===== src/rtl/ahb_line_master.sv =====
// AHB-Lite master for L1 misses: single write-through, single uncached read, line fill.
// Latency: grant one cycle after the request, NONSEQ the cycle after; single done at +4, N-beat fill done at +N+4.
// Backpressure: hready=0 freezes the address and data pipeline; hresp=1 in a data phase aborts the transaction.
//
// Ports: clk/rst_n; wt_req/rd_req/line_req with pa/wt_data (held until trans_rdy or bus_error);
//        rd_data, line_data/addr_count/line_write, cache_entry_refill, trans_rdy, bus_error toward the L1;
//        bus_req/bus_ack arbitration; haddr/hwrite/htrans/hburst/hsize/hwdata/hready/hresp/hrdata to AHB.
module ahb_line_master #(
    parameter int ADDR_W     = 24,
    parameter int DATA_W     = 8,
    parameter int LINE_BEATS = 16,
    parameter bit WRAP_EN    = 1'b1
) (
    input  logic                          clk,
    input  logic                          rst_n,
    input  logic                          wt_req,
    input  logic                          rd_req,
    input  logic                          line_req,
    input  logic [ADDR_W-1:0]             pa,
    input  logic [DATA_W-1:0]             wt_data,
    output logic [DATA_W-1:0]             rd_data,
    output logic [DATA_W-1:0]             line_data,
    output logic [$clog2(LINE_BEATS)-1:0] addr_count,
    output logic                          line_write,
    output logic                          cache_entry_refill,
    output logic                          trans_rdy,
    output logic                          bus_error,
    output logic                          bus_req,
    input  logic                          bus_ack,
    output logic [ADDR_W-1:0]             haddr,
    output logic                          hwrite,
    output logic [1:0]                    htrans,
    output logic [2:0]                    hburst,
    output logic [2:0]                    hsize,
    output logic [DATA_W-1:0]             hwdata,
    input  logic                          hready,
    input  logic                          hresp,
    input  logic [DATA_W-1:0]             hrdata
);
    localparam int IDX_W  = $clog2(LINE_BEATS);
    localparam int BYTE_W = $clog2(DATA_W / 8);
    // Wrapping bursts only exist in AHB for 4, 8 and 16 beats.
    localparam bit WRAP_EFF = WRAP_EN && (LINE_BEATS == 4 || LINE_BEATS == 8 || LINE_BEATS == 16);
    localparam logic [2:0] HBURST_LINE =
        (LINE_BEATS == 4)  ? (WRAP_EFF ? 3'b010 : 3'b011) :
        (LINE_BEATS == 8)  ? (WRAP_EFF ? 3'b100 : 3'b101) :
        (LINE_BEATS == 16) ? (WRAP_EFF ? 3'b110 : 3'b111) : 3'b001;
    localparam logic [2:0]        HSIZE     = 3'(BYTE_W);
    localparam logic [ADDR_W-1:0] LINE_MASK = ADDR_W'(LINE_BEATS * (DATA_W / 8) - 1);

    localparam logic [1:0] HT_IDLE   = 2'b00;
    localparam logic [1:0] HT_NONSEQ = 2'b10;
    localparam logic [1:0] HT_SEQ    = 2'b11;

    typedef enum logic [2:0] {
        S_IDLE, S_ARB, S_ADDR, S_BURST, S_DATA, S_LAST, S_DONE, S_ERR
    } state_e;
    typedef enum logic [1:0] {K_WR, K_RD, K_LINE} kind_e;

    state_e             state_q;
    kind_e              kind_q;
    logic [IDX_W-1:0]   aidx_q;      // beat index of the current address phase
    logic [IDX_W-1:0]   didx_q;      // beat index of the current data phase
    logic [IDX_W-1:0]   cnt_q;       // address phases still to issue after the current one
    logic [DATA_W-1:0]  rd_data_q, line_data_q, hwdata_q;
    logic [IDX_W-1:0]   addr_count_q;
    logic               line_write_q, refill_q, trans_rdy_q, bus_error_q, bus_req_q, hwrite_q;
    logic [ADDR_W-1:0]  haddr_q;
    logic [1:0]         htrans_q;
    logic [2:0]         hburst_q;

    logic [IDX_W-1:0]   start_idx;
    logic [IDX_W-1:0]   aidx_inc;

    // Fill starts at the requested beat when wrapping, at the line base otherwise.
    assign start_idx = WRAP_EFF ? pa[BYTE_W +: IDX_W] : '0;
    // Increment modulo LINE_BEATS gives the wrap inside the aligned line for free.
    assign aidx_inc  = aidx_q + IDX_W'(1);

    function automatic logic [ADDR_W-1:0] beat_addr(input logic [ADDR_W-1:0] a,
                                                    input logic [IDX_W-1:0]  idx);
        return (a & ~LINE_MASK) | (ADDR_W'(idx) << BYTE_W);
    endfunction

    always_ff @(posedge clk or negedge rst_n) begin
        if (!rst_n) begin
            state_q      <= S_IDLE;
            kind_q       <= K_WR;
            aidx_q       <= '0;
            didx_q       <= '0;
            cnt_q        <= '0;
            rd_data_q    <= '0;
            line_data_q  <= '0;
            hwdata_q     <= '0;
            addr_count_q <= '0;
            line_write_q <= 1'b0;
            refill_q     <= 1'b0;
            trans_rdy_q  <= 1'b0;
            bus_error_q  <= 1'b0;
            bus_req_q    <= 1'b0;
            hwrite_q     <= 1'b0;
            haddr_q      <= '0;
            htrans_q     <= HT_IDLE;
            hburst_q     <= 3'b000;
        end else begin
            line_write_q <= 1'b0;
            refill_q     <= 1'b0;
            trans_rdy_q  <= 1'b0;
            bus_error_q  <= 1'b0;
            case (state_q)
                S_IDLE: begin
                    if (wt_req) begin
                        kind_q <= K_WR;   state_q <= S_ARB; bus_req_q <= 1'b1;
                    end else if (rd_req) begin
                        kind_q <= K_RD;   state_q <= S_ARB; bus_req_q <= 1'b1;
                    end else if (line_req) begin
                        kind_q <= K_LINE; state_q <= S_ARB; bus_req_q <= 1'b1;
                    end
                end
                S_ARB: begin
                    if (bus_ack) begin
                        state_q  <= S_ADDR;
                        htrans_q <= HT_NONSEQ;
                        hwrite_q <= (kind_q == K_WR);
                        aidx_q   <= start_idx;
                        if (kind_q == K_LINE) begin
                            haddr_q  <= beat_addr(pa, start_idx);
                            hburst_q <= HBURST_LINE;
                            cnt_q    <= IDX_W'(LINE_BEATS - 1);
                        end else begin
                            haddr_q  <= pa;
                            hburst_q <= 3'b000;
                            cnt_q    <= '0;
                        end
                    end
                end
                // ADDR has no data phase in flight; BURST and DATA each carry one.
                S_ADDR, S_BURST, S_DATA: begin
                    if (state_q != S_ADDR && hresp) begin
                        state_q     <= S_ERR;
                        htrans_q    <= HT_IDLE;
                        hwrite_q    <= 1'b0;
                        hburst_q    <= 3'b000;
                        bus_req_q   <= 1'b0;
                        bus_error_q <= 1'b1;
                    end else if (hready) begin
                        if (state_q != S_ADDR && kind_q == K_LINE) begin
                            line_write_q <= 1'b1;
                            line_data_q  <= hrdata;
                            addr_count_q <= didx_q;
                        end
                        if (state_q == S_DATA) begin
                            bus_req_q <= 1'b0;
                            if (kind_q == K_LINE) begin
                                state_q <= S_LAST;
                            end else begin
                                state_q     <= S_DONE;
                                trans_rdy_q <= 1'b1;
                                if (kind_q == K_RD) rd_data_q <= hrdata;
                            end
                        end else begin
                            didx_q <= aidx_q;
                            if (kind_q == K_WR) hwdata_q <= wt_data;
                            if (cnt_q != '0) begin
                                state_q  <= S_BURST;
                                htrans_q <= HT_SEQ;
                                aidx_q   <= aidx_inc;
                                haddr_q  <= beat_addr(pa, aidx_inc);
                                cnt_q    <= cnt_q - IDX_W'(1);
                            end else begin
                                state_q  <= S_DATA;
                                htrans_q <= HT_IDLE;
                                hwrite_q <= 1'b0;
                                hburst_q <= 3'b000;
                            end
                        end
                    end
                end
                // One spare cycle so the refill pulse trails the final line_write.
                S_LAST: begin
                    state_q     <= S_DONE;
                    trans_rdy_q <= 1'b1;
                    refill_q    <= 1'b1;
                end
                S_DONE: begin
                    state_q  <= S_IDLE;
                    hwdata_q <= '0;
                end
                S_ERR: begin
                    state_q  <= S_IDLE;
                    hwdata_q <= '0;
                end
                default: state_q <= S_IDLE;
            endcase
        end
    end

    assign rd_data            = rd_data_q;
    assign line_data          = line_data_q;
    assign addr_count         = addr_count_q;
    assign line_write         = line_write_q;
    assign cache_entry_refill = refill_q;
    assign trans_rdy          = trans_rdy_q;
    assign bus_error          = bus_error_q;
    assign bus_req            = bus_req_q;
    assign haddr              = haddr_q;
    assign hwrite             = hwrite_q;
    assign htrans             = htrans_q;
    assign hburst             = hburst_q;
    assign hsize              = HSIZE;
    assign hwdata             = hwdata_q;
endmodule


===== config.mk =====
export PLATFORM = ihp-sg13g2
export DESIGN_NAME = ahb_line_master
export DESIGN_NICKNAME = d
export VERILOG_FILES = /design/src/rtl/ahb_line_master.sv
export SDC_FILE = /design/constraint.sdc
export NUM_CORES = 1
export LEC_CHECK = 0
export CORE_MARGIN = 20
export CORE_UTILIZATION = 35
export CTS_CLUSTER_DIAMETER = 80
export CTS_CLUSTER_SIZE = 6
export DETAILED_ROUTE_END_ITERATION = 10
export DONT_BUFFER_PORTS = 1
export SETUP_SLACK_MARGIN = 0.15
export SLEW_MARGIN = 20
export SYNTH_ARGS = -nofsm -noshare
export SYNTH_HDL_FRONTEND = slang
export SYNTH_SLANG_ARGS = --single-unit

===== constraint.sdc =====
create_clock -name clk -period 2.33 [get_ports clk]
set_clock_uncertainty 0.15 [all_clocks]
set_input_delay 0.3495 -clock clk [delete_from_list [all_inputs] [get_ports clk]]
set_output_delay 0.3495 -clock clk [all_outputs]
set_load 0.02 [all_outputs]

===== ihp-sg13g2_excerpts/config.mk =====
# From ihp-sg13g2/config.mk (excerpt)
# The design's config.mk overrides what is set with ?=.
export DONT_USE_CELLS += \
sg13g2_lgcp_1 \
sg13g2_sighold \
sg13g2_slgcp_1 \
sg13g2_dfrbp_2
export IO_PLACER_V ?= Metal2
export IO_PLACER_H ?= Metal3
export MIN_ROUTING_LAYER    ?= Metal2
export MAX_ROUTING_LAYER    ?= Metal5

===== ihp-sg13g2_excerpts/tech.lef =====
# From ihp-sg13g2/lef/sg13g2_tech.lef (excerpt)
LAYER Metal1
  TYPE ROUTING ;
  DIRECTION HORIZONTAL ;
  PITCH 0.42 ;
  WIDTH 0.16 ;
END Metal1
LAYER Metal2
  TYPE ROUTING ;
  DIRECTION VERTICAL ;
  PITCH 0.48 ;
  WIDTH 0.20 ;
END Metal2
LAYER Metal3
  TYPE ROUTING ;
  DIRECTION HORIZONTAL ;
  PITCH 0.42 ;
  WIDTH 0.20 ;
END Metal3
LAYER Metal4
  TYPE ROUTING ;
  DIRECTION VERTICAL ;
  PITCH 0.48 ;
  WIDTH 0.20 ;
END Metal4
LAYER Metal5
  TYPE ROUTING ;
  DIRECTION HORIZONTAL ;
  PITCH 0.42 ;
  WIDTH 0.20 ;
END Metal5
# From ihp-sg13g2/lef/sg13g2_stdcell.lef (excerpt)
SITE CoreSite
  CLASS CORE ;
  SIZE 0.48 BY 3.78 ;
END CoreSite

===== ihp-sg13g2_excerpts/setRC.tcl =====
# From ihp-sg13g2/setRC.tcl (excerpt)
# kohm/um and pF/um, for estimates until the routed wires are extracted.
set_layer_rc -layer Metal2 -resistance 2.53519E-03 -capacitance 1.69121E-04
set_layer_rc -layer Metal3 -resistance 1.54329E-03 -capacitance 1.82832E-04
set_layer_rc -layer Metal4 -resistance 6.31424E-04 -capacitance 1.66454E-04
set_layer_rc -layer Metal5 -resistance 6.84051E-04 -capacitance 8.57431E-05
set_wire_rc -signal -resistance 2.07259E-03 -capacitance 1.73072E-04
set_wire_rc -clock -resistance 2.48603E-03 -capacitance 1.44812E-04

===== ihp-sg13g2_excerpts/cells.lib =====
/* An excerpt, not the whole library; the values are those that the flow read. It holds, for a
   selection of cell families, the type with the most instances after synthesis of run 1. It also
   covers part of the worst setup path after layout of run 1. Some of that path's arcs have their
   delay table, in full. The other tables are samples, cut to their first index points. Other cells,
   attributes and tables are omitted. */
/* ihp-sg13g2/lib/sg13g2_stdcell_typ_1p20V_25C.lib */
library (sg13g2_stdcell_typ_1p20V_25C) {
  delay_model : table_lookup;
  capacitive_load_unit (1,pf);
  leakage_power_unit : "1pW";
  time_unit : "1ns";
  voltage_unit : "1V";
  nom_temperature : 25;
  nom_voltage : 1.2;
  operating_conditions (sg13g2_stdcell_typ_1p20V_25C) {
    process : 1;
    temperature : 25;
    voltage : 1.2;
  }
  lu_table_template (TIMING_DELAY_7x7ds1) {
    variable_1 : input_net_transition;
    variable_2 : total_output_net_capacitance;
  }
  power_lut_template (passive_POWER_7x1ds1) {
    variable_1 : input_transition_time;
  }
  cell (sg13g2_a22oi_1) {
    area : 10.8486;
    cell_leakage_power : 138.865;
    pin (Y) {
      direction : "output";
      function : "!((A1*A2)+(B1*B2))";
    }
    pin (A1) {
      direction : "input";
      capacitance : 0.00310361;
    }
    pin (A2) {
      direction : "input";
      capacitance : 0.00309569;
    }
    pin (B1) {
      direction : "input";
      capacitance : 0.00303787;
    }
    pin (B2) {
      direction : "input";
      capacitance : 0.00301539;
    }
  }
  cell (sg13g2_and3_1) {
    area : 12.7008;
    pin (X) {
      direction : "output";
      function : "(A*B*C)";
      timing () {
        related_pin : "B";
        timing_sense : positive_unate;
        timing_type : combinational;
        cell_rise (TIMING_DELAY_7x7ds1) {
          index_1 ("0.0186, 0.0966, 0.174, 0.3294, 0.6408, 1.263, 2.5074");
          index_2 ("0.001, 0.0234, 0.039, 0.0648, 0.108, 0.18, 0.3");
          values ( \
            "0.0991048, 0.174572, 0.218677, 0.290269, 0.409874, 0.608918, 0.940411", \
            "0.129781, 0.205969, 0.250111, 0.321909, 0.441341, 0.640349, 0.971786", \
            "0.152556, 0.230409, 0.27465, 0.346648, 0.466386, 0.665333, 0.997062", \
            "0.186527, 0.267492, 0.311633, 0.383739, 0.503387, 0.701837, 1.03332", \
            "0.234867, 0.322889, 0.367178, 0.438386, 0.558913, 0.758174, 1.09012", \
            "0.300565, 0.402416, 0.448567, 0.520572, 0.640538, 0.838875, 1.17102", \
            "0.391261, 0.51569, 0.567002, 0.641074, 0.761564, 0.960369, 1.2917" \
          );
        }
      }
    }
    pin (A) {
      direction : "input";
      capacitance : 0.00253572;
    }
    pin (B) {
      direction : "input";
      capacitance : 0.00251441;
    }
    pin (C) {
      direction : "input";
      capacitance : 0.00252248;
    }
  }
  cell (sg13g2_dfrbpq_1) {
    area : 48.9888;
    cell_leakage_power : 510.516;
    pin (Q) {
      direction : "output";
      function : "IQ";
      timing () {
        related_pin : "CLK";
        timing_sense : non_unate;
        timing_type : rising_edge;
        cell_rise (TIMING_DELAY_7x7ds1) {
          index_1 ("0.0186, 0.0966, 0.174, 0.3294, 0.6408, 1.263, 2.5074");
          index_2 ("0.001, 0.0234, 0.039, 0.0648, 0.108, 0.18, 0.3");
          values ( \
            "0.156312, 0.221556, 0.264872, 0.336742, 0.456284, 0.655461, 0.98727", \
            "0.193883, 0.259702, 0.303134, 0.374646, 0.494267, 0.693571, 1.02603", \
            "0.219552, 0.28525, 0.328671, 0.400172, 0.519756, 0.718981, 1.05283", \
            "0.258003, 0.323679, 0.367198, 0.438686, 0.558207, 0.75734, 1.0894", \
            "0.313349, 0.378983, 0.422406, 0.494019, 0.613563, 0.812697, 1.14462", \
            "0.389671, 0.455303, 0.498808, 0.570266, 0.689911, 0.889149, 1.22102", \
            "0.492522, 0.55849, 0.601935, 0.673454, 0.793027, 0.992345, 1.32417" \
          );
        }
      }
    }
    pin (CLK) {
      direction : "input";
      capacitance : 0.00276968;
      internal_power () {
        rise_power (passive_POWER_7x1ds1) {
          index_1 ("0.0186, 0.0966, 0.174");
          values ( \
            "0.0110468, 0.0106605, 0.0106869" \
          );
        }
      }
    }
    pin (D) {
      direction : "input";
      capacitance : 0.00141962;
    }
    pin (RESET_B) {
      direction : "input";
      capacitance : 0.00508666;
    }
    ff (IQ,IQN) {
      clear : "RESET_B'";
      clocked_on : "CLK";
      next_state : "D";
    }
  }
  cell (sg13g2_inv_1) {
    area : 5.4432;
    cell_leakage_power : 63.0032;
    pin (Y) {
      direction : "output";
      function : "!(A)";
    }
    pin (A) {
      direction : "input";
      capacitance : 0.00286745;
    }
  }
  cell (sg13g2_mux2_1) {
    area : 18.144;
    cell_leakage_power : 246.339;
    pin (X) {
      direction : "output";
      function : "(!S*A0)+(S*A1)";
    }
    pin (A0) {
      direction : "input";
      capacitance : 0.00278055;
    }
    pin (A1) {
      direction : "input";
      capacitance : 0.00288461;
    }
    pin (S) {
      direction : "input";
      capacitance : 0.00505031;
    }
  }
  cell (sg13g2_nand3b_1) {
    area : 12.7008;
    pin (Y) {
      direction : "output";
      function : "!(!A_N*B*C)";
      timing () {
        related_pin : "C";
        timing_sense : negative_unate;
        timing_type : combinational;
        cell_fall (TIMING_DELAY_7x7ds1) {
          index_1 ("0.0186, 0.0966, 0.174, 0.3294, 0.6408, 1.263, 2.5074");
          index_2 ("0.001, 0.0234, 0.039, 0.0648, 0.108, 0.18, 0.3");
          values ( \
            "0.0602347, 0.196311, 0.289526, 0.443685, 0.701302, 1.13078, 1.84671", \
            "0.0852217, 0.226951, 0.320666, 0.475036, 0.733121, 1.16292, 1.87931", \
            "0.10193, 0.253028, 0.347963, 0.502714, 0.761096, 1.19073, 1.90678", \
            "0.125252, 0.297875, 0.3982, 0.556315, 0.81563, 1.24579, 1.96327", \
            "0.156048, 0.372453, 0.48493, 0.655241, 0.923731, 1.35708, 2.07363", \
            "0.194118, 0.488339, 0.623842, 0.820704, 1.115, 1.57035, 2.29791", \
            "0.252543, 0.653643, 0.835225, 1.07949, 1.42691, 1.93549, 2.71271" \
          );
        }
      }
    }
    pin (A_N) {
      direction : "input";
      capacitance : 0.00222256;
    }
    pin (B) {
      direction : "input";
      capacitance : 0.00297309;
    }
    pin (C) {
      direction : "input";
      capacitance : 0.00298984;
    }
  }
  cell (sg13g2_o21ai_1) {
    area : 9.072;
    cell_leakage_power : 126.64;
    pin (Y) {
      direction : "output";
      function : "!((A1+A2)*B1)";
    }
    pin (A1) {
      direction : "input";
      capacitance : 0.00337155;
    }
    pin (A2) {
      direction : "input";
      capacitance : 0.0033406;
    }
    pin (B1) {
      direction : "input";
      capacitance : 0.00320963;
    }
  }
}

* Yosys cells after proc, flatten, opt, wreduce, memory -nomap -nowiden
Index checks and enable logic that the tools add are counted.
Word-level totals: memories kept 0, memory bits (read-only) 0, memory bits (writable) 0, word-level logic and storage cells 143, flip-flop bits (word level) 80, output and inout bits 66, latch bits 0, bits of input ports 48
Operators by class: div/mod/pow operators 0, multiply operators 0, shift-type cells 0, bitwise operators 5, $add $sub $neg 2, reductions and logical operators 21, muxes and demuxes 76, magnitude comparators 0, equal/unequal tests 21
Operators with widths (count):
- $mux W24 | 6
- $or A24 B4 Y24 | 2
- $pmux W24 S2 | 1
- $mux W4 | 11
- $mux W3 | 14
- $mux W8 | 4
- $mux W1 | 22
- $mux W2 | 9
- $pmux W4 S2 | 2
- $pmux W8 S2 | 1
- $reduce_and A4 Y1 | 4
- $pmux W3 S5 | 1
- $eq A3 B3 Y1 const B | 4
- $ne A2 B2 Y1 const B | 6
- $ne A3 B3 Y1 const B | 4
- $reduce_and A6 Y1 | 2
- $reduce_and A5 Y1 | 2
- $eq A3 B2 Y1 const B | 2
- $pmux W1 S2 | 3
- $pmux W3 S2 | 1
- $reduce_bool A2 Y1 | 3
- $add A4 B1 Y4 const B | 1
- $ne A4 B4 Y1 const B | 1
- $pmux W2 S2 | 1
- 15 further kinds | 18

* Longest topological paths before layout
Gate-level depths: netlist of run 1.
depth in word-level cells 7, gate-level depth with buffers 8, mapped depth without buffers 5

* Worst setup path before layout of run 1
No wires, ideal clock.
path kind in2reg, start point input hresp, end point register haddr_q[10] (netlist: haddr[10]), path buffers 2, path slack 0.967 ns, setup time 0.122 ns, required time 2.058 ns, arrival time 1.091 ns, stages on the path 6, cell sequence and2_1 o21ai_1 and3_1 buf_4 buf_8 mux2_1
On the way: cells in the longest elaborated chain, start to end 3
RTL lines:
- from (decl) | line 37 | input logic hresp,
- $logic_and A1 B1 Y1 | line 139 | if (state_q != S_ADDR && hresp) begin
- $ne A2 B2 Y1 (no source line)
- $reduce_and A6 Y1 (no source line)
- to (signal assigned) | line 127 | haddr_q <= beat_addr(pa, start_idx);
- to (signal assigned) | line 131 | haddr_q <= pa;
- to (signal assigned) | line 168 | haddr_q <= beat_addr(pa, aidx_inc);
- to (decl) | line 68 | logic [ADDR_W-1:0] haddr_q;
No other way between the ends. A chain may end at the register's enable or synchronous reset.

* Final worst setup path of run 1
start point register state_q[0], end point register haddr_q[13] (netlist: haddr[13])
On the way: cells in the longest elaborated chain, start to end 4, elaborated cells between the ends (all ways) 15, those cells by class eq/ne: 10; mux: 1; reduce/logical: 4
RTL lines:
- from (decl) | line 60 | state_e state_q;
- from (signal assigned) | line 87 | state_q <= S_IDLE;
- from (signal assigned) | line 113 | kind_q <= K_WR; state_q <= S_ARB; bus_req_q <= 1'b1;
- from (signal assigned) | line 115 | kind_q <= K_RD; state_q <= S_ARB; bus_req_q <= 1'b1;
- $eq A3 B3 Y1, or another cell as far along | line 110, 152
- $reduce_or A3 Y1 / $logic_and A1 B1 Y1 (equally long branches) | line 110, 139
- $ne A2 B2 Y1 (no source line) / $reduce_bool A2 Y1 (equally long branches)
- $reduce_and A6 Y1 (no source line)
Several ways; a longest one is shown, not always the timed one.

* The excerpt's cells in the synthesized netlist of run 1
Instances and area:
- dfrbpq_1 | count 74, area 3625.2 µm²
- mux2_1 | count 43, area 780.2 µm²
- o21ai_1 | count 28, area 254.0 µm²
- inv_1 | count 21, area 114.3 µm²
- a22oi_1 | count 15, area 162.7 µm²
- nand3b_1 | count 2, area 25.4 µm²
- and3_1 | count 1, area 12.7 µm²
- types not in the excerpt (26) | count 101, area 1057.8 µm²
- all cells | count 285, area 6032.3 µm²

* Slew, load and delay along the final worst setup path of run 1
Extracted parasitics: loads include the wires, and delays are computed at the effective capacitance, not at the whole load.
Start of the path: path kind reg2reg, launch clock arrival 0.3283 ns
Arc by arc:
- dfrbpq_1 | timing arc CLK -> Q, edge in and out rise -> rise, input wire delay 0.0000 ns, input transition 0.0332 ns, load capacitance 0.0145 pF, cell delay 0.2026 ns, arrival at the output 0.5309 ns
- buf_1 | timing arc A -> X, edge in and out rise -> rise, input wire delay 0.0001 ns, input transition 0.0673 ns, load capacitance 0.0212 pF, cell delay 0.1299 ns, arrival at the output 0.6610 ns
- buf_1 | timing arc A -> X, edge in and out rise -> rise, input wire delay 0.0002 ns, input transition 0.0940 ns, load capacitance 0.0214 pF, cell delay 0.1420 ns, arrival at the output 0.8031 ns
- nand3b_1 | timing arc C -> Y, edge in and out rise -> fall, input wire delay 0.0001 ns, input transition 0.0948 ns, load capacitance 0.0108 pF, cell delay 0.1464 ns, arrival at the output 0.9497 ns
- o21ai_1 | timing arc B1 -> Y, edge in and out fall -> rise, input wire delay 0.0001 ns, input transition 0.1140 ns, load capacitance 0.0168 pF, cell delay 0.1251 ns, arrival at the output 1.0750 ns
- and3_1 | timing arc B -> X, edge in and out rise -> rise, input wire delay 0.0002 ns, input transition 0.1956 ns, load capacitance 0.0405 pF, cell delay 0.2835 ns, arrival at the output 1.3587 ns
- buf_1 | timing arc A -> X, edge in and out rise -> rise, input wire delay 0.0007 ns, input transition 0.1737 ns, load capacitance 0.0509 pF, cell delay 0.2471 ns, arrival at the output 1.6065 ns
- mux2_1 | timing arc S -> X, edge in and out rise -> fall, input wire delay 0.0006 ns, input transition 0.2120 ns, load capacitance 0.0063 pF, cell delay 0.2163 ns, arrival at the output 1.8234 ns
At the end point: arrival time 1.8235 ns, required time 2.3895 ns, path slack 0.5660 ns

==> results of run 1 <==
layer usage:
| layer | wire length [um] | GRT usage | part of all wire |
|---|---|---|---|
| Metal2 | 6590 | 0.142 | 0.52 |
| Metal3 | 5730 | 0.0954 | 0.46 |
| Metal4 | 230 | 0 | 0.018 |
| Metal5 | 7 | 0 | 0.00056 |
critical path, cell delays in order (launching register included):
cell	delay, ns
dfrbpq_1	0.20
buf_1	0.13
buf_1	0.14
nand3b_1	0.15
o21ai_1	0.13
and3_1	0.28
buf_1	0.25
mux2_1	0.22
final cells by class:
cell class                      instances  area [um2]  share of cell area
Sequential cell                        74        3630               0.512
Multi-Input combinational cell        171        2030               0.286
Timing Repair Buffer                   58         867               0.122
Clock buffer                           17         392              0.0553
Inverter                               21         114              0.0161
Clock inverter                          6        32.7             0.00461
Tie cell                                4        29.0             0.00410
cell families after synthesis:
family,count (synthesis),share of synthesized area
flops,74,0.601
buf+inv,39,0.0620
mux,43,0.129
compound gates,61,0.102
other cells,1,0.00120
simple gates,67,0.105
repair_timing:
| action | CTS | global route |
|---|---|---|
| hold buffers | 41 | 5 |
| setup endpoints to repair | 0 | 0 |
| hold endpoints to repair | 48 | 4 |
metrics by stage:
stage           util  cells  instance area [um2]  hold WS, ns
2_1_floorplan      -    288                 6050        0.112
3_3_place_gp   0.349    282                 5880        0.129
3_5_place_dp   0.349    282                 5880        0.130
4_1_cts        0.414    346                 6980     0.000741
5_1_grt        0.421    351                 7090     0.000204
6_report       0.421    351                 7090      -0.0188
cells in the mapped netlist, drive strengths merged, types with 3 or more instances:
library cell and n:
nor2b 7, nor3 7, nand3 3, nand2 12, nor2 12, or2 5
o21ai 28, buf 18, a21oi 10, and2 5, nor4 5, a21o 6
inv 21, mux2 43, dfrbpq 74, or3 3, a22oi 15
state kept, by name, summed over array words and instances, names as in the netlist:
| name | count |
|---|---|
| kind_q | 2 |
| bus_req | 1 |
| aidx_q | 3 |
| bus_error | 1 |
| hburst | 1 |
| hwrite | 1 |
| addr_count | 4 |
| cnt_q | 4 |
| state_q | 3 |
| rd_data | 8 |
| line_data | 8 |
| htrans | 2 |
| line_write | 1 |
| hwdata | 8 |
| didx_q | 4 |
| trans_rdy | 1 |
| cache_entry_refill | 1 |
| haddr | 21 |
power breakdown:
group          internal, mW  switching, mW
sequential             2.50          0.546
clock                 0.524          0.347
combinational         0.517          0.489
how the worst min path moves through the flow:
stage | startpoint | to | cells after the start
floorplan | didx_q[0]$_DFFE_PN0P_ | didx_q[0]$_DFFE_PN0P_ | 2
global placement | didx_q[3]$_DFFE_PN0P_ | didx_q[3]$_DFFE_PN0P_ | 2
detailed placement | didx_q[0]$_DFFE_PN0P_ | didx_q[0]$_DFFE_PN0P_ | 2
CTS | rst_n | htrans[0]$_DFFE_PN0P_ | 0
global route | hready | bus_req$_DFFE_PN0P_ | 2
finish | rst_n | hwdata[1]$_DFFE_PN0P_ | 0
==> flow_summary_export.csv, run 1 <==
group,metric,value,unit
yosys,synth_top_cells_by_area,"dfrbpq_1 (60%), mux2_1 (13%), o21ai_1 (4.2%), a22oi_1 (2.7%), inv_1 (1.9%)",
critical_path,timing.rr.start,"state_q[0]$_DFFE_PN0P_",
placement,pre_cts_slack,0.577,ns
run_status,status,"complete, but fails checks",
critical_path,ff2ff_path_depth,7,
yosys,synthCells,285,
global_routing,grt_max_degree,74,
finish,final_common_cell,"dfrbpq_1",
yosys,synth_flop_cell,"dfrbpq_1",
yosys,synth_top_area_frac,0.601,
critical_path,worstSetupPathType,"reg -> reg",
clocking,ctsLongestPathBuffers,2,
finish,synthToLayoutAreaGrowth,17.5,%
global_routing,grt_pass1_vias,2454,
floorplan,core-area,16800,um2
global_routing,antenna_found_initial,0,
clocking,cts.sink_count,74,
route,route.detailed.drc,0,
pwr,p_leak,661,nW
floorplan,ios,114,
sta,timing.hold.ws,-0.0188,ns
clocking,clk_latency,0.33,ns
sta,rsz0062_at_grt,"false",
sta,min_period_over_period,0.757,
critical_path,worst_setup_path_end_kind,"flip-flop",
yosys,avgSynthCellArea,21.2,um2
clocking,cts_root_buf,"buf_4",
floorplan,die_width,171,um
pwr,power,4.93,mW
sta,relSlewSlack,0.826,
worst_hold_path,hp-class,"in -> async",
route,via_per_inst,6.66,
placement,port_buffers,0,
route,routed-via-count,2336,
global_routing,overflow,0,
run,maxCapViolCount,0,
sta,slew_violations,0,
route,drt-initial-drc-count,79,
clocking,cts-buffers-inserted,17,
placement,gp_congestion,0.518,
route,drt-total-wl,12600,um
finish,layout_common_cells,"dfrbpq_1 (74), dlygate4sd3_1 (45), mux2_1 (43)",
clocking,cts_resized,0,
sta,drv_fanout,2,
sta,finalCriticalPeriod,1.76,ns
critical_path,timing.rr.end,"haddr[13]$_DFFE_PN0P_",
critical_path,setup.worst_path.start_class,"flip-flop",
finish,fin_nets,395,
critical_path,critPathLaunch,"state_q[0]$_DFFE_PN0P_",
yosys,ys_ff_latch,74,
critical_path,crit_required,2.39,ns
floorplan,start_util,0.358,
finish,diodes,0,
sta,setup_ws,0.566,ns
pwr,vdd_drop_max,0.00468,V
clocking,htreeDepth,4,
run_status,violations,"negative hold slack, max-fanout violations",
clocking,cts_tree,"done",
sta,tns,0,ns
critical_path,cp_max_fo,8,
floorplan,dieArea,29300,um2
yosys,yosysTopAreaCell,"dfrbpq_1",
finish,layout-drive-gt1-share,0.0627,
critical_path,r2r_setup_slack,0.57,ns
yosys,synth_area,6030,um2
floorplan,dieHeight,171,um
global_routing,grtUsageTotal,0.0580,
clocking,path_clk_slew,0.03,ns
global_routing,grt_pass1_wl,18300,um
finish,fillers,995,
critical_path,cp-endpoint,"haddr[13]$_DFFE_PN0P_",
floorplan,rows,34,
floorplan,well_tap_count,0,
route,ant_nets,0,
yosys,yosysWarnings,1,
route,post_drt_wl_per_cell,35.8,um
yosys,synth_cell_type_count,33,
pwr,p_per_area,695,nW/um2
critical_path,cp.arrival,1.82,ns
route,firstDrtPassIters,4,
placement,hpwl,8820,um
clocking,postCtsSetupBuffers,0,
sta,tightest_slew,0.436,ns
yosys,yosysSeqAreaShare,0.601,
sta,fmax,567,MHz
sta,setup_violations,0,
sta,final_hold_viol_count,17,
Power figures use the tool's default switching activity.
==> run 2: changes to the inputs <==
clock period = 1.6 ns   (was 2.33 ns; I/O delays follow)
==> run 2 against run 1 <==
Net effect:
- the run still ends with negative hold slack, max-fanout violations unresolved
- fmax is 21% higher
- sequential power is 46% higher
- clock power is 43% higher
- total power is 47% higher
- critical path type unchanged
- register-to-register slack worse by 0.42 ns
- wire length is 0.41% lower
- largest cell class unchanged
- die area stayed put
- combinational power is 55% higher
==> flow_summary_export.csv, run 2 (synthesized netlist as in run 1, its figures left out) <==
group,metric,value,unit
sta,relSlewSlack,0.823,
floorplan,rows,34,
pwr,power,7.26,mW
route,firstDrtPassIters,4,
floorplan,start_util,0.358,
finish,final_common_cell,"dfrbpq_1",
critical_path,timing.rr.end,"hwrite$_DFFE_PN0P_",
clocking,cts.sink_count,74,
floorplan,ios,114,
critical_path,crit_required,1.66,ns
finish,layout-drive-gt1-share,0.0967,
global_routing,grt_max_degree,75,
route,drt-initial-drc-count,99,
pwr,p_per_area,1010,nW/um2
critical_path,timing.rr.start,"state_q[0]$_DFFE_PN0P_",
placement,port_buffers,0,
sta,min_period_over_period,0.910,
finish,synthToLayoutAreaGrowth,19.5,%
pwr,p_leak,651,nW
critical_path,cp.arrival,1.52,ns
global_routing,grt_pass1_vias,2469,
global_routing,overflow,0,
critical_path,worstSetupPathType,"reg -> reg",
clocking,cts-buffers-inserted,17,
route,route.detailed.drc,0,
clocking,htreeDepth,4,
route,post_drt_wl_per_cell,34.6,um
run_status,status,"complete, but fails checks",
floorplan,dieArea,29300,um2
route,drt-total-wl,12500,um
sta,final_hold_viol_count,74,
critical_path,ff2ff_path_depth,6,
sta,timing.hold.ws,-0.130,ns
sta,rsz0062_at_grt,"true",
clocking,cts_tree,"done",
sta,tns,0,ns
route,ant_nets,0,
clocking,cts_root_buf,"buf_4",
sta,setup_violations,0,
finish,utilization,0.428,
route,via_per_inst,6.48,
floorplan,die_width,171,um
finish,fin_nets,406,
finish,diodes,0,
sta,tightest_slew,0.445,ns
floorplan,dieHeight,171,um
floorplan,core-area,16800,um2
clocking,ctsLongestPathBuffers,2,
placement,gp_congestion,0.524,
critical_path,r2r_setup_slack,0.14,ns
placement,hpwl,8800,um
floorplan,well_tap_count,0,
clocking,clk_latency,0.33,ns
global_routing,antenna_found_initial,0,
pwr,vdd_drop_max,0.00449,V
sta,fmax,687,MHz
critical_path,setup.worst_path.start_class,"flip-flop",
global_routing,grtUsageTotal,0.0576,
finish,largest_register_ffs,21,
finish,fillers,998,
critical_path,cp_max_fo,8,
route,routed-via-count,2346,
clocking,path_clk_slew,0.03,ns
sta,drv_fanout,1,
global_routing,grt_pass1_wl,18200,um
run_status,violations,"negative hold slack, max-fanout violations",
critical_path,worst_setup_path_end_kind,"flip-flop",
finish,layout_common_cells,"dfrbpq_1 (74), dlygate4sd3_1 (49), mux2_1 (43)",
sta,finalCriticalPeriod,1.46,ns
run,maxCapViolCount,0,
sta,slew_violations,0,
critical_path,critPathLaunch,"state_q[0]$_DFFE_PN0P_",
worst_hold_path,hp-class,"in -> async",
[run 2: worst max path at each step]
stage / end / cells past startpoint
final: hwrite$_DFFE_PN0P_ / 6
after floorplan: haddr[10]$_DFFE_PN0P_ / 6
after global routing: hburst[1]$_DFFE_PN0P_ / 7
after detailed placement: cnt_q[2]$_DFFE_PN0P_ / 6
after CTS: haddr[19]$_DFFE_PN0P_ / 5
after global placement: hwrite$_DFFE_PN0P_ / 6
[run 2: layer usage]
metal / vias to the layer above / routed length, um / GRT usage
Metal4: 0 / 240 / 0
Metal1: 1196 / - / -
Metal2: 1096 / 6280 / 0.137
Metal5: - / 0 / 0
Metal3: 54 / 5990 / 0.0980
[run 2: repair_timing]
| action | in CTS | in global routing |
|---|---|---|
| hold endpoints to repair | 130 | 77 |
| endpoints found under the setup margin | 4 | 49 |
| hold buffers | 46 | 3 |
| pin swaps | 1 | 1 |
| setup buffers | 2 | 3 |
| resized for setup | 1 | 10 |
[run 2: critical path, cell delays in order, from the launching register on]
cell and delay (ns):
dfrbpq_1 0.25, buf_2 0.16, inv_1 0.13, a21o_1 0.14, buf_1 0.13, nor4_1 0.25
a21o_1 0.13
[run 2: area by class of cell]
type,count,area (um2),share of cell area
clock buffers,17,392,0.0543
clock inverters,6,32.7,0.00453
repair buffers,69,985,0.137
tie cells,4,29.0,0.00403
multi-input cells,171,2030,0.282
flip-flops and latches,74,3630,0.503
inverters,21,114,0.0158
[run 2: power breakdown]
part           internal [mW]  switching, mW
Sequential              3.65          0.797
Combinational          0.831          0.739
Clock                  0.763          0.489
[run 2: through the flow]
step | hold slack, ns | setup slack [ns] | cells | instance area (um2)
5_1_grt | -0.130 | 0.128 | 362 | 7210
2_1_floorplan | 0.112 | 0.346 | 288 | 6050
4_1_cts | -0.117 | 0.159 | 356 | 7100
3_5_place_dp | 0.130 | 0.113 | 285 | 5910
6_report | -0.130 | 0.144 | 362 | 7210
3_3_place_gp | 0.128 | 0.132 | 285 | 5910
==> run 3: changes to the inputs <==
CAP_MARGIN = 20   (was unset)
CORE_UTILIZATION = 25   (was 35)
==> run 3 against run 2 <==
Net effect:
- the run ends with max-fanout violations unresolved
- final area up 5.5%
- register-to-register slack better by 0.05 ns
- combinational power barely moved
- sequential cell count unchanged
- count of clock-buffer cells in the layout unchanged
==> flow_summary_export.csv, run 3 (synthesized netlist as in run 1, its figures left out) <==
group,metric,value,unit
sta,drv_fanout,3,
run_status,status,"complete, but fails checks",
floorplan,ios,114,
pwr,p_leak,1060,nW
floorplan,well_tap_count,0,
sta,setup_violations,0,
placement,gp_congestion,0.545,
finish,fin_nets,405,
sta,min_period_over_period,0.876,
critical_path,cp.arrival,1.43,ns
pwr,vdd_drop_max,0.0124,V
worst_hold_path,hp-class,"in -> async",
critical_path,worstSetupPathType,"reg -> reg",
finish,fillers,1454,
floorplan,start_util,0.257,
route,drt-initial-drc-count,85,
pwr,p_sw,2.18,mW
floorplan,core-area,23400,um2
sta,tightest_slew,0.414,ns
clocking,cts_root_buf,"buf_8",
finish,largest_register_ffs,21,
critical_path,worst_setup_path_end_kind,"flip-flop",
finish,layout-drive-gt1-share,0.0997,
finish,finalInstanceArea,7610,um2
placement,dpl-instance-area,5890,um2
pwr,p_seq_frac,0.548,
sta,fmax,714,MHz
pwr,internal_power,5.97,mW
finish,layout.cells.non_filler,361,
floorplan,dieArea,38200,um2
global_routing,grt_max_degree,75,
pwr,p_comb_frac,0.191,
route,post_drt_wl_per_cell,37.0,um
run_status,violations,"max-fanout violations",
critical_path,setup.worst_path.start_class,"flip-flop",
route,route.detailed.drc,0,
global_routing,grtUsageTotal,0.0477,
pwr,p_per_area,1070,nW/um2
floorplan,die_width,195,um
clocking,path_clk_slew,0.03,ns
sta,tns,0,ns
route,ant_nets,0,
sta,relSlewSlack,0.835,
pwr,power_frac_clock,0.261,
sta,rsz0062_at_grt,"true",
route,routed-via-count,2380,
global_routing,antenna_found_initial,0,
pwr,swShare,0.268,
route,via_per_inst,6.59,
route,firstDrtPassIters,4,
placement,hpwl,9420,um
clocking,htreeDepth,4,
finish,layout_common_cells,"dfrbpq_1 (73), dlygate4sd3_1 (47), mux2_1 (43)",
critical_path,crit_required,1.63,ns
global_routing,overflow,0,
sta,final_hold_viol_count,0,
sta,slew_violations,0,
placement,port_buffers,0,
clocking,cts_tree,"done",
route,drt-total-wl,13400,um
sta,timing.hold.ws,0.00954,ns
critical_path,cp_max_fo,8,
placement,dpl.cell_count,283,
finish,synthToLayoutAreaGrowth,26.1,%
finish,final_common_cell,"dfrbpq_1",
clocking,ctsLongestPathBuffers,2,
global_routing,grt_pass1_wl,19400,um
run,maxCapViolCount,0,
finish,diodes,0,
clocking,cts-buffers-inserted,17,
sta,finalCriticalPeriod,1.40,ns
clocking,clk_latency,0.30,ns
finish,utilization,0.325,
floorplan,rows,40,
global_routing,grt_pass1_vias,2443,
clocking,cts.sink_count,74,
floorplan,dieHeight,195,um
==> run 3: cell count changes in the layout (fill, tap and decap cells not counted), moves of 2 or more <==
cell           before  now
buf_1               9   12
buf_2               9    6
dlygate4sd3_1      49   47
buf_8              17    1
buf_16              0   18
==> run 3: metrics by stage <==
step           worst slack (ns)  total power [mW]
4_1_cts                   0.120              8.15
6_report                  0.199              8.15
2_1_floorplan             0.346              5.53
3_5_place_dp             0.0854              5.89
3_3_place_gp             0.0910              5.84
5_1_grt                   0.144              8.55
==> run 3: power by group through the flow <==
stage | logic [mW] | clock network (mW) | registers (mW)
2_1_floorplan | 1.26 | 0 | 4.27
3_3_place_gp | 1.34 | 0 | 4.50
3_5_place_dp | 1.38 | 0 | 4.51
4_1_cts | 1.48 | 2.17 | 4.50
5_1_grt | 1.73 | 2.25 | 4.57
6_report | 1.56 | 2.13 | 4.47
==> run 3: area by class of cell <==
type	count	area, um2	area share
Clock buffer	17	749	0.0985
Inverter	21	114	0.0150
Clock inverter	6	32.7	0.00429
Timing Repair Buffer	68	1010	0.133
Multi-Input combinational cell	171	2040	0.268
Sequential cell	74	3630	0.477
Tie cell	4	29.0	0.00382
==> run 3: worst paths after layout <==
check                           cells past startpoint  slack (ns)                    from                         to
min in group clk                                    3        0.03                   pa[2]      aidx_q[2]$_DFFE_PN0P_
worst max-delay path                                5        0.20  state_q[0]$_DFFE_PN0P_       haddr[7]$_DFFE_PN0P_
worst max register to register                      5        0.20  state_q[0]$_DFFE_PN0P_       haddr[7]$_DFFE_PN0P_
worst min-delay path                                1        0.01                   rst_n  addr_count[1]$_DFFE_PN0P_
worst min register to register                      2        0.13   didx_q[2]$_DFFE_PN0P_      didx_q[2]$_DFFE_PN0P_
max in group asynchronous                           2        1.12                   rst_n        bus_req$_DFFE_PN0P_
==> run 3: what timing repair did <==
item / in CTS / in global routing
resized for setup: 3 / 8
hold buffers: 46 / 3
pin swaps: 1 / 0
endpoints found under the setup margin: 29 / 42
setup buffers: 3 / 3
hold endpoints to repair: 128 / 41
==> run 3: critical path, stage by stage, from the launching register on <==
cell and delay [ns]:
dfrbpq_1 0.24, and2_1 0.12, o21ai_1 0.18, and3_2 0.24, buf_2 0.17, mux2_1 0.19
==> run 3: routing by layer <==
layer   up-vias  wire (um)  global-route usage
Metal5        -          0                   0
Metal4        0        233                   0
Metal3       72       5580              0.0714
Metal2     1112       7560               0.125
Metal1     1196          -                   -
